--- src/rtl/hazard_stall_controller.sv ---
// Pipeline hazard sequencer: load-use bubbles, mispredict flushes and data-memory wait freezes,
// plus saturating stall/flush counters and a sticky memory-timeout flag.
module hazard_stall_controller #(
  parameter int unsigned REG_AW      = 5,
  parameter int unsigned CNT_W       = 16,
  parameter int unsigned MEM_TIMEOUT = 64
) (
  input  logic              clk,
  input  logic              rst_n,
  input  logic [REG_AW-1:0] id_rs1,
  input  logic [REG_AW-1:0] id_rs2,
  input  logic              id_uses_rs1,
  input  logic              id_uses_rs2,
  input  logic [REG_AW-1:0] ex_rd,
  input  logic              ex_is_load,
  input  logic              ex_mispredict,
  input  logic              dmem_req,
  input  logic              dmem_ready,
  output logic              pc_en,
  output logic              ifid_en,
  output logic              ifid_flush,
  output logic              stall_mux_sel,
  output logic              exmem_en,
  output logic [CNT_W-1:0]  stall_cnt,
  output logic [CNT_W-1:0]  flush_cnt,
  output logic              mem_timeout_err
);

  localparam int unsigned WaitW = $clog2(MEM_TIMEOUT + 1);
  localparam logic [WaitW-1:0] WaitMax = WaitW'(MEM_TIMEOUT);
  localparam logic [CNT_W-1:0] CntMax = '1;

  localparam logic StRun     = 1'b0;
  localparam logic StMemWait = 1'b1;

  logic             state_q, state_d;
  logic [WaitW-1:0] wait_ctr_q, wait_ctr_d;
  logic [CNT_W-1:0] stall_cnt_q, stall_cnt_d;
  logic [CNT_W-1:0] flush_cnt_q, flush_cnt_d;
  logic             err_q, err_d;

  logic load_use;
  logic mem_wait;

  // x0 is hardwired zero, so a load targeting it never creates a dependency.
  assign load_use = ex_is_load && (ex_rd != '0) &&
                    ((id_uses_rs1 && (id_rs1 == ex_rd)) || (id_uses_rs2 && (id_rs2 == ex_rd)));
  assign mem_wait = dmem_req && !dmem_ready;

  always_comb begin
    pc_en         = 1'b1;
    ifid_en       = 1'b1;
    exmem_en      = 1'b1;
    ifid_flush    = 1'b0;
    stall_mux_sel = 1'b0;
    // Held in reset the pipe must free-run regardless of hazard inputs.
    if (rst_n) begin
      if (mem_wait) begin
        pc_en    = 1'b0;
        ifid_en  = 1'b0;
        exmem_en = 1'b0;
      end else if (ex_mispredict) begin
        ifid_flush    = 1'b1;
        stall_mux_sel = 1'b1;
      end else if (load_use) begin
        pc_en         = 1'b0;
        ifid_en       = 1'b0;
        stall_mux_sel = 1'b1;
      end
    end
  end

  always_comb begin
    state_d    = state_q;
    wait_ctr_d = wait_ctr_q;
    unique case (state_q)
      StRun: begin
        wait_ctr_d = '0;
        if (mem_wait) state_d = StMemWait;
      end
      StMemWait: begin
        if (dmem_ready) begin
          state_d = StRun;
        end else if (wait_ctr_q != WaitMax) begin
          wait_ctr_d = wait_ctr_q + 1'b1;
        end
      end
      default: state_d = StRun;
    endcase
  end

  always_comb begin
    err_d       = err_q || (wait_ctr_d == WaitMax);
    stall_cnt_d = stall_cnt_q;
    flush_cnt_d = flush_cnt_q;
    if (!pc_en && (stall_cnt_q != CntMax)) stall_cnt_d = stall_cnt_q + 1'b1;
    if (ifid_flush && (flush_cnt_q != CntMax)) flush_cnt_d = flush_cnt_q + 1'b1;
  end

  always_ff @(posedge clk or negedge rst_n) begin
    if (!rst_n) begin
      state_q     <= StRun;
      wait_ctr_q  <= '0;
      stall_cnt_q <= '0;
      flush_cnt_q <= '0;
      err_q       <= 1'b0;
    end else begin
      state_q     <= state_d;
      wait_ctr_q  <= wait_ctr_d;
      stall_cnt_q <= stall_cnt_d;
      flush_cnt_q <= flush_cnt_d;
      err_q       <= err_d;
    end
  end

  assign stall_cnt       = stall_cnt_q;
  assign flush_cnt       = flush_cnt_q;
  assign mem_timeout_err = err_q;

endmodule

--- config.mk ---
export PLATFORM = asap7
export DESIGN_NAME = hazard_stall_controller
export DESIGN_NICKNAME = d
export VERILOG_FILES = /design/src/rtl/hazard_stall_controller.sv
export SDC_FILE = /design/constraint.sdc
export NUM_CORES = 1
export LEC_CHECK = 0
export BUFFER_PORTS_ARGS = -buffer_cell BUFx4_ASAP7_75t_R
export CAP_MARGIN = 20
export CORE_ASPECT_RATIO = 0.75
export CORE_MARGIN = 0.5
export CORE_UTILIZATION = 55
export CORNER = TC
export CTS_CLUSTER_DIAMETER = 25
export DETAILED_ROUTE_END_ITERATION = 16
export PLACE_DENSITY_LB_ADDON = 0.1
export SLEW_MARGIN = 20
export SYNTH_ARGS = -nofsm -noshare
export SYNTH_HDL_FRONTEND = slang
export SYNTH_SLANG_ARGS = --single-unit
--- constraint.sdc ---
# times in ps, capacitances in fF
create_clock -name clk -period 730 [get_ports clk]
set_input_delay 73 -clock clk [delete_from_list [all_inputs] [get_ports clk]]
set_output_delay 73 -clock clk [all_outputs]
set_load 0.5 [all_outputs]
==> impl_metrics.ini, run 1 <==
[synthesis]
ys_seq_area_frac = 0.466
synth_seq_cells = 41
syn-cell-area_um2 = 33.3
ys_types = 27
synth_area_per_cell_um2 = 0.150
yosys_warnings = 1
syn_inst = 222

[floorplan]
placementRows = 24
die_x_um = 9.99
initial_utilization = 0.577
die_h_um = 7.74
fp.dieArea_um2 = 77.3
core_um2 = 57.7
num_io_pins = 61

[sta]
skew_ps = 5.49
fin_ws_ps = 388
worstMarginPinSlew_ps = 108
hold_viol = 0
rsz0062_at_grt = no
period_needed_ps = 342
drv_slew = 0
clock.fmax_mhz = 2920
finalSetupViolCount = 0
fin_crit_sh = 0.469
setup_tns_ps = 0
relSlewSlack = 0.664

[clock_network]
holdBufCountCts = 0
cts_setup_buffers = 0
cts_buffers = 5
h-tree-depth = 2
cts_max_path_buffers = 2
path_clk_slew_ps = 36
insertion_delay_ps = 54
ctsResizeCount = 0
cts.sinks = 41
cts_tree = built
ctsRootBufferMaster = BUFx2

[layout]
syn_to_final_growth_pct = 28.8
fin_nets = 348
antenna_cells = 0
drive_above_1_share = 0.362
fill_cells = 315

[flow_run]
drv_cap = 0

[grt]
grt_max_degree = 45
grt_pass1_wl_um = 894
grt_pass1_vias = 2137
grt-ovfl-total = 0
grt_usage = 0.0919

[power]
p_comb_frac = 0.370
power.switching_w = 0.0000647
seqPwrFrac = 0.449
swShare = 0.337
p_int_w = 0.000127
cellLeakagePower_nw = 34.8
max-vdd-ir-drop_v = 0.00139
p_per_area_nw_per_um2 = 4480
pwr-share-clk = 0.181

[detailed_routing]
viasPerCell = 6.08
drt_pre_antenna_iters = 4
wirelength_um = 539
drt_iter0_markers = 54
vias = 2275
remaining_drc_errors = 0
ant_nets = 0
wl_per_cell_um = 1.44

[min_path]
hold_class = in2async

[place]
place_ws_ps = 383
port_buffers = 60
dp_hpwl_um = 436
gp_congestion = 0.542

[worst_setup_path]
crit_path_end_kind = register
cp_max_fo = 13
crit_required_ps = 768
critPathLaunchType = register
worstSetupPathType = reg2reg
critPathArrivalTime_ps = 380

[outcome]
status = finished clean
[metrics by stage]
step                cells  utilization  total power [W]  cell area (um2)  hold WS (ps)
floorplan             262            -         0.000128             35.1          51.8
global placement      366        0.732         0.000159             42.2          58.1
detailed placement    366        0.732         0.000160             42.2          59.2
CTS                   374        0.743         0.000193             42.9          29.7
global route          374        0.743         0.000199             42.9          29.7
finish                374        0.743         0.000192             42.9          29.0
[cells in the mapped netlist (all sizes together)]
library cell | count | area [um2]
OA21 | 7 | 0.714
OA211 | 1 | 0.117
NOR3 | 1 | 0.160
AO32 | 1 | 0.117
AOI21 | 6 | 0.700
AND3 | 17 | 1.52
AND2 | 7 | 0.671
XNOR2 | 34 | 5.61
OR4 | 11 | 1.17
OAI21 | 6 | 0.700
AO21 | 3 | 0.277
AND4 | 7 | 0.714
OR3 | 7 | 0.612
TIEHI | 1 | 0.0437
INV | 41 | 1.79
BUF | 4 | 0.365
OR2 | 6 | 0.525
OR5 | 5 | 0.583
NAND2 | 6 | 0.525
NOR2 | 10 | 0.875
DFFASRHQN | 41 | 15.5
[power by group through the flow]
stage / Clock (W) / Combinational (W) / Sequential, W
CTS: 0.0000353 / 0.0000717 / 0.0000864
global route: 0.0000373 / 0.0000748 / 0.0000873
global placement: 0 / 0.0000706 / 0.0000881
floorplan: 0 / 0.0000418 / 0.0000865
finish: 0.0000347 / 0.0000711 / 0.0000863
detailed placement: 0 / 0.0000715 / 0.0000884
[worst max-delay path, stage by stage (launching register included)]
cell and delay, ps:
DFFASRHQNx1 82, OR4x1 53, OR5x1 54, OA21x2 27, AO21x2 43, AND3x1 32, XNOR2x2 30
[final cells by class]
class	count	area, um2	area share
multi-input cells	135	15.6	0.363
flip-flops and latches	41	15.5	0.362
repair buffers	60	6.12	0.143
inverters	41	1.79	0.0418
tie cells	41	1.79	0.0418
well taps	48	1.40	0.0326
clock buffers	7	0.612	0.0143
clock inverters	1	0.0729	0.00170
[registers in the layout (all words and copies together) (netlist names)]
name / flops
flush_cnt: 16
stall_cnt: 16
wait_ctr_q: 7
mem_timeout_err: 1
state_q: 1
[metal layers]
| layer | wire (um) | part of all wire | track usage | vias to the layer above |
|---|---|---|---|---|
| M1 | - | - | - | 872 |
| M2 | 198 | 0.37 | 0.217 | 1219 |
| M3 | 261 | 0.48 | 0.174 | 138 |
| M4 | 52 | 0.096 | 0.0351 | 46 |
| M5 | 26 | 0.048 | 0.0262 | 0 |
| M6 | 0 | 0 | 0 | 0 |
| M7 | 0 | 0 | 0 | - |
[cells by family (layout without fill, tap and decap cells)]
kind of cell | after synthesis | in the layout | share of synthesized area
and+or+nand+nor | 77 | 77 | 0.220
AOI/OAI and AO/OA | 24 | 24 | 0.0787
other | 1 | 41 | 0.00131
DFF | 41 | 41 | 0.466
buffers and inverters | 45 | 109 | 0.0647
xor gates and xnor gates | 34 | 34 | 0.168
[cell usage in the layout, fill, tap and decap left out]
master       count
NAND2x1          6
AND3x1          15
BUFx2            6
OR4x1            8
OR2x2            6
OR3x1            7
XNOR2x2         23
OA21x2           7
AND3x2           2
AND2x2           6
BUFx4           60
OA211x2          1
XNOR2x1         11
NOR2x1          10
AOI21x1          6
TIEHIx1         41
INVx1           41
OR5x1            5
OAI21x1          6
AO32x1           1
NOR3x1           1
AO21x2           1
OR4x2            3
BUFx8            1
AO21x1           2
AND2x4           1
AND4x1           7
INVx3            1
DFFASRHQNx1     41
[final timing paths]
check / startpoint / end / slack, ps / cells past startpoint
setup / recovery: stall_cnt[4] / stall_cnt[10] / 388 / 6
setup reg to reg: stall_cnt[4] / stall_cnt[10] / 388 / 6
max in group asynchronous: rst_n / wait_ctr_q[4] / 667 / 1
hold / removal: rst_n / stall_cnt[11] / 29 / 1
hold reg to reg: stall_cnt[15] / stall_cnt[15] / 57 / 1
min in group clk: dmem_req / state_q / 43 / 2
(Power assumes the default switching activity.)
==> run 2: changes to the inputs <==
--- a/config.mk
+++ b/config.mk
@@ -5,11 +5,12 @@
 export SDC_FILE = /design/constraint.sdc
 export NUM_CORES = 1
 export LEC_CHECK = 0
+export ABC_AREA = 1
 export BUFFER_PORTS_ARGS = -buffer_cell BUFx4_ASAP7_75t_R
 export CAP_MARGIN = 20
 export CORE_ASPECT_RATIO = 0.75
 export CORE_MARGIN = 0.5
-export CORE_UTILIZATION = 55
+export CORE_UTILIZATION = 51
 export CORNER = TC
 export CTS_CLUSTER_DIAMETER = 25
 export DETAILED_ROUTE_END_ITERATION = 16
==> constraint.sdc (replaced) <==
# times in ps, capacitances in fF
create_clock -name clk -period 290 [get_ports clk]
set_input_delay 29 -clock clk [delete_from_list [all_inputs] [get_ports clk]]
set_output_delay 29 -clock clk [all_outputs]
set_load 0.5 [all_outputs]
==> impl_metrics.ini, run 2 <==
[outcome]
status = finished clean

[synthesis]
synth_area_per_cell_um2 = 0.146
ys_types = 31
syn-cell-area_um2 = 43.1
yosys-top-cells-area = DFFASRHQNx1 (36%), XOR2x2 (13%), OAI21x1 (12%)
yosys_warnings = 1
synth-main-ff-cell = DFFASRHQNx1
synth_seq_cells = 41
synth.cells.most_frequent = INVx1 (47), OAI21x1 (46), DFFASRHQNx1 (41)
syn_inst = 296
netlist.area_leader.share = 0.360
ys_seq_area_frac = 0.360
synth.most_common_cell = INVx1
synth_top_cell_by_area = DFFASRHQNx1
synthArstFlopShare = 1.00

[layout]
syn_to_final_growth_pct = 30.2
drive_above_1_share = 0.406
finalNonFillerCells = 492
final_common_cell = BUFx4
fin_nets = 457
layout_common_cells = BUFx4 (60), INVx1 (47), OAI21x1 (46), DFFASRHQNx1 (41), TIEHIx1 (41)
antenna_cells = 0
fill_cells = 439
final_util = 0.681

[sta]
relSlewSlack = 0.597
drv_slew = 0
hold_viol = 0
skew_ps = 5.77
period_needed_ps = 281
hold_ws_ps = 4.88
worstMarginPinSlew_ps = 129
clock.fmax_mhz = 3560
fin_crit_sh = 0.969
finalSetupViolCount = 0

[worst_setup_path]
ff2ff_path_depth = 9
cp_max_fo = 15
crit_path_end_kind = output port
crit_required_ps = 261
rr_startpoint = flush_cnt[1]
r2r_setup_slack_ps = 12
critPathArrivalTime_ps = 252
timing.rr.end = flush_cnt[5]
critPathLaunchType = input port
worstSetupPathType = in2out

[clock_network]
ctsRootBufferMaster = BUFx2
path_clk_slew_ps = 40
holdBufCountCts = 0
cts.sinks = 41
h-tree-depth = 2
cts_buffers = 5
cts_tree = built
insertion_delay_ps = 54
cts_max_path_buffers = 2

[place]
dp.cells = 476
gp_congestion = 0.507
dp_hpwl_um = 572
port_buffers = 60

[power]
seqPwrFrac = 0.335
swShare = 0.380
p_int_w = 0.000393
p_per_area_nw_per_um2 = 11300
p_comb_frac = 0.531
power.switching_w = 0.000241
pwr-share-clk = 0.135
cellLeakagePower_nw = 45.0
max-vdd-ir-drop_v = 0.00469

[floorplan]
core_um2 = 82.4
die_h_um = 8.96
fp.dieArea_um2 = 104
placementRows = 29
num_io_pins = 61
die_x_um = 11.6
initial_utilization = 0.523

[flow_run]
drv_cap = 0

[detailed_routing]
wl_per_cell_um = 1.44
ant_nets = 0
remaining_drc_errors = 0
drt_iter0_markers = 16
vias = 2914
viasPerCell = 5.92
drt_pre_antenna_iters = 2
wirelength_um = 710

[min_path]
whs_path_depth = 3
hold_path.startpoint = dmem_ready
hold_class = in2reg
min_delay_worst_endpoint = state_q

[grt]
grt_pass1_wl_um = 1210
grt_pass1_vias = 2759
grt_max_degree = 43
grt-ovfl-total = 0
grt_usage = 0.0900
==> run 2: repair_timing <==
action                     in CTS  in global routing
gates resized for setup         0                  2
pin swaps                       0                  2
hold endpoints to repair        0                  0
setup buffers                   1                  8
gates cloned                    0                  0
setup endpoints to repair       2                 18
==> run 2: power by group through the flow <==
stage | logic (W) | clock network [W] | registers (W)
2_1_floorplan | 0.000204 | 0 | 0.000223
3_3_place_gp | 0.000324 | 0 | 0.000218
3_5_place_dp | 0.000326 | 0 | 0.000218
4_1_cts | 0.000331 | 0.0000869 | 0.000213
5_1_grt | 0.000353 | 0.0000905 | 0.000215
6_report | 0.000337 | 0.0000855 | 0.000212
==> run 2: cell families (layout without fill, tap and decap cells) <==
group / count (synthesis) / count (layout) / share of synthesized area
simple gates: 98 / 98 / 0.268
xor+xnor: 36 / 36 / 0.134
flops: 41 / 41 / 0.360
other cells: 1 / 41 / 0.00101
compound gates: 59 / 59 / 0.160
buf+inv: 61 / 159 / 0.0771
==> run 2: how the worst max path moves through the flow <==
stage	from	end	slack, ps
2_1_floorplan	flush_cnt[1]	flush_cnt[10]	-17
3_3_place_gp	flush_cnt[0]	flush_cnt[9]	3
3_5_place_dp	flush_cnt[0]	flush_cnt[10]	0.4
4_1_cts	flush_cnt[1]	flush_cnt[10]	3
5_1_grt	flush_cnt[1]	flush_cnt[6]	-0.6
6_report	ex_rd[4]	pc_en	9
==> run 2: cell type report <==
type	instances	area, um2	share of cell area
timing repair buffer	98	9.74	0.173
inverter	54	2.49	0.0444
tie	41	1.79	0.0319
clock buffer	6	0.539	0.00961
clock inverter	1	0.0875	0.00156
tap	58	1.69	0.0301
multi-input combinational	193	24.3	0.432
sequential	41	15.5	0.277
==> run 2: through the flow <==
step                      setup WS [ps]  total power (W)  cell area, um2  TNS, ps
after floorplan                   -17.4         0.000427            44.9     -171
after global placement             2.52         0.000542            54.5        0
after detailed placement          0.395         0.000544            54.5        0
after CTS                          3.41         0.000630            55.2        0
after global routing             -0.615         0.000659            56.2   -0.615
final                              9.02         0.000635            56.2        0
==> run 2: metal layers <==
| layer | vias to the layer above | wire length [um] | global-route usage |
|---|---|---|---|
| M4 | 42 | 62 | 0.0281 |
| M5 | 0 | 25 | 0.0216 |
| M6 | 0 | 0 | 0 |
| M7 | - | 0 | 0 |
| M3 | 143 | 332 | 0.170 |
| M1 | 1152 | - | - |
| M2 | 1577 | 290 | 0.221 |
==> run 2: worst max-delay path: stages <==
cell and delay, ps:
BUFx4 25, XOR2x2 35, NOR2x1 13, NAND3x1 19, AOI21x1 17, OAI21x1 24
BUFx3 44, BUFx4 39
==> run 3: changes to the inputs <==
--- a/config.mk
+++ b/config.mk
@@ -8,14 +8,15 @@
 export ABC_AREA = 1
 export BUFFER_PORTS_ARGS = -buffer_cell BUFx4_ASAP7_75t_R
 export CAP_MARGIN = 20
+export CELL_PAD_IN_SITES_DETAIL_PLACEMENT = 1
+export CELL_PAD_IN_SITES_GLOBAL_PLACEMENT = 1
 export CORE_ASPECT_RATIO = 0.75
 export CORE_MARGIN = 0.5
-export CORE_UTILIZATION = 51
+export CORE_UTILIZATION = 41
 export CORNER = TC
 export CTS_CLUSTER_DIAMETER = 25
 export DETAILED_ROUTE_END_ITERATION = 16
 export PLACE_DENSITY_LB_ADDON = 0.1
-export SLEW_MARGIN = 20
 export SYNTH_ARGS = -nofsm -noshare
 export SYNTH_HDL_FRONTEND = slang
 export SYNTH_SLANG_ARGS = --single-unit
==> impl_metrics.ini, run 3 (same netlist as run 2, synthesis figures left out) <==
[detailed_routing]
vias = 2924
wirelength_um = 783
wl_per_cell_um = 1.58
dr_wl_m4_um = 38
wl_m2_um = 333
remaining_drc_errors = 0
viasPerCell = 5.88
ant_nets = 0
drt_iter0_markers = 21
wl_m3_um = 381
drt_pre_antenna_iters = 2

[floorplan]
num_io_pins = 61
core_um2 = 102
die_x_um = 12.8
fp.dieArea_um2 = 127
initial_utilization = 0.424
die_h_um = 9.88
placementRows = 32

[worst_setup_path]
r2r_setup_slack_ps = 11
worstSetupPathType = reg2reg
cp_max_fo = 6
critPathLaunchType = register
timing.rr.end = stall_cnt[0]
critPathArrivalTime_ps = 321
crit_required_ps = 332
cp-endpoint = stall_cnt[0]
rr_startpoint = stall_cnt[10]
ff2ff_path_depth = 7
crit_path_end_kind = register
cp-startpoint = stall_cnt[10]

[power]
cellLeakagePower_nw = 45.3
p_per_area_nw_per_um2 = 11500
max-vdd-ir-drop_v = 0.00298

[sta]
period_needed_ps = 279
skew_ps = 3.95
relSlewSlack = 0.569
setup_tns_ps = 0
worstMarginPinSlew_ps = 138
drv_slew = 0
finalSetupViolCount = 0
hold_viol = 0
clock.fmax_mhz = 3580
fin_crit_sh = 0.962

[outcome]
status = finished clean

[min_path]
hold_path.startpoint = dmem_ready
hold_class = in2reg

[grt]
grt_pass1_wl_um = 1300
grt_pass1_vias = 2915
grt_most_used_layer = M2
m2_usage = 0.188
grt_max_degree = 43
grt_usage = 0.0801
gr-usage-m4 = 0.0237
grt-ovfl-total = 0
use_m3 = 0.158

[place]
dp_hpwl_um = 623
gp_congestion = 0.535
dpl_cell_area_um2 = 54.3
port_buffers = 60

[clock_network]
ctsRootBufferMaster = BUFx4
path_clk_slew_ps = 27
h-tree-depth = 2
cts_max_path_buffers = 2
insertion_delay_ps = 58
cts.sinks = 41
cts_buffers = 5
cts_tree = built
holdBufCountCts = 0

[layout]
syn_to_final_growth_pct = 30.9
drive_above_1_share = 0.406
final_common_cell = BUFx4
antenna_cells = 0
fin_nets = 455
final_area_um2 = 56.5
layout_common_cells = BUFx4 (65), INVx1 (46), OAI21x1 (46), DFFASRHQNx1 (41), TIEHIx1 (41)

[flow_run]
drv_cap = 0
[run 3: final cells by class]
type	count	area, um2
multi-input combinational	193	24.3
fill	728	45.3
sequential	41	15.5
tap	64	1.87
inverter	54	2.51
clock buffer	6	0.685
clock inverter	2	0.160
timing repair buffer	96	9.62
tie	41	1.79
[run 3: critical path: stages, from the launching register on]
cell and delay [ps]:
DFFASRHQNx1 70, INVx2 22, AND3x1 35, INVx1 27
NOR3x2 22, NOR2x2 24, BUFx6f 28, XOR2x2 33
[run 3: worst min-delay path by stage]
stage,end,slack (ps),cells after the start
6_report,state_q,5,3
3_3_place_gp,mem_timeout_err,56,1
4_1_cts,state_q,5,3
3_5_place_dp,stall_cnt[15],56,1
2_1_floorplan,flush_cnt[0],8,0
5_1_grt,state_q,4,3
[run 3: routing by layer]
metal  share of wire  up-vias
M1                 -     1148
M2              0.43     1630
M3              0.49      101
M4             0.049       45
M5             0.036        0
M6                 0        0
M7                 0        -
[run 3: metrics by stage]
stage / setup slack (ps) / hold WS, ps / util / power [W] / cells
6_report: 10.9 / 5.45 / 0.555 / 0.000651 / 497
5_1_grt: -0.950 / 4.16 / 0.555 / 0.000678 / 497
4_1_cts: 3.28 / 4.79 / 0.543 / 0.000651 / 487
3_5_place_dp: -5.14 / 55.6 / 0.534 / 0.000542 / 478
3_3_place_gp: 1.50 / 56.0 / 0.534 / 0.000538 / 478
2_1_floorplan: -17.4 / 7.84 / - / 0.000427 / 336
[run 3: where the power goes]
| part | leakage [nW] | internal, W | switching [W] | total (W) |
|---|---|---|---|---|
| Combinational | 37.7 | 0.000180 | 0.000151 | 0.000332 |
| Sequential | 6.57 | 0.000178 | 0.0000358 | 0.000214 |
| Clock | 1.01 | 0.0000459 | 0.0000598 | 0.000106 |
| Total | 45.3 | 0.000404 | 0.000247 | 0.000651 |
[run 3: what timing repair did]
action / 4_1_cts / 5_1_grt
gates cloned: 0 / 0
setup buffers: 1 / 10
resized for setup: 0 / 3
pin swaps: 0 / 2
setup endpoints to repair: 5 / 20
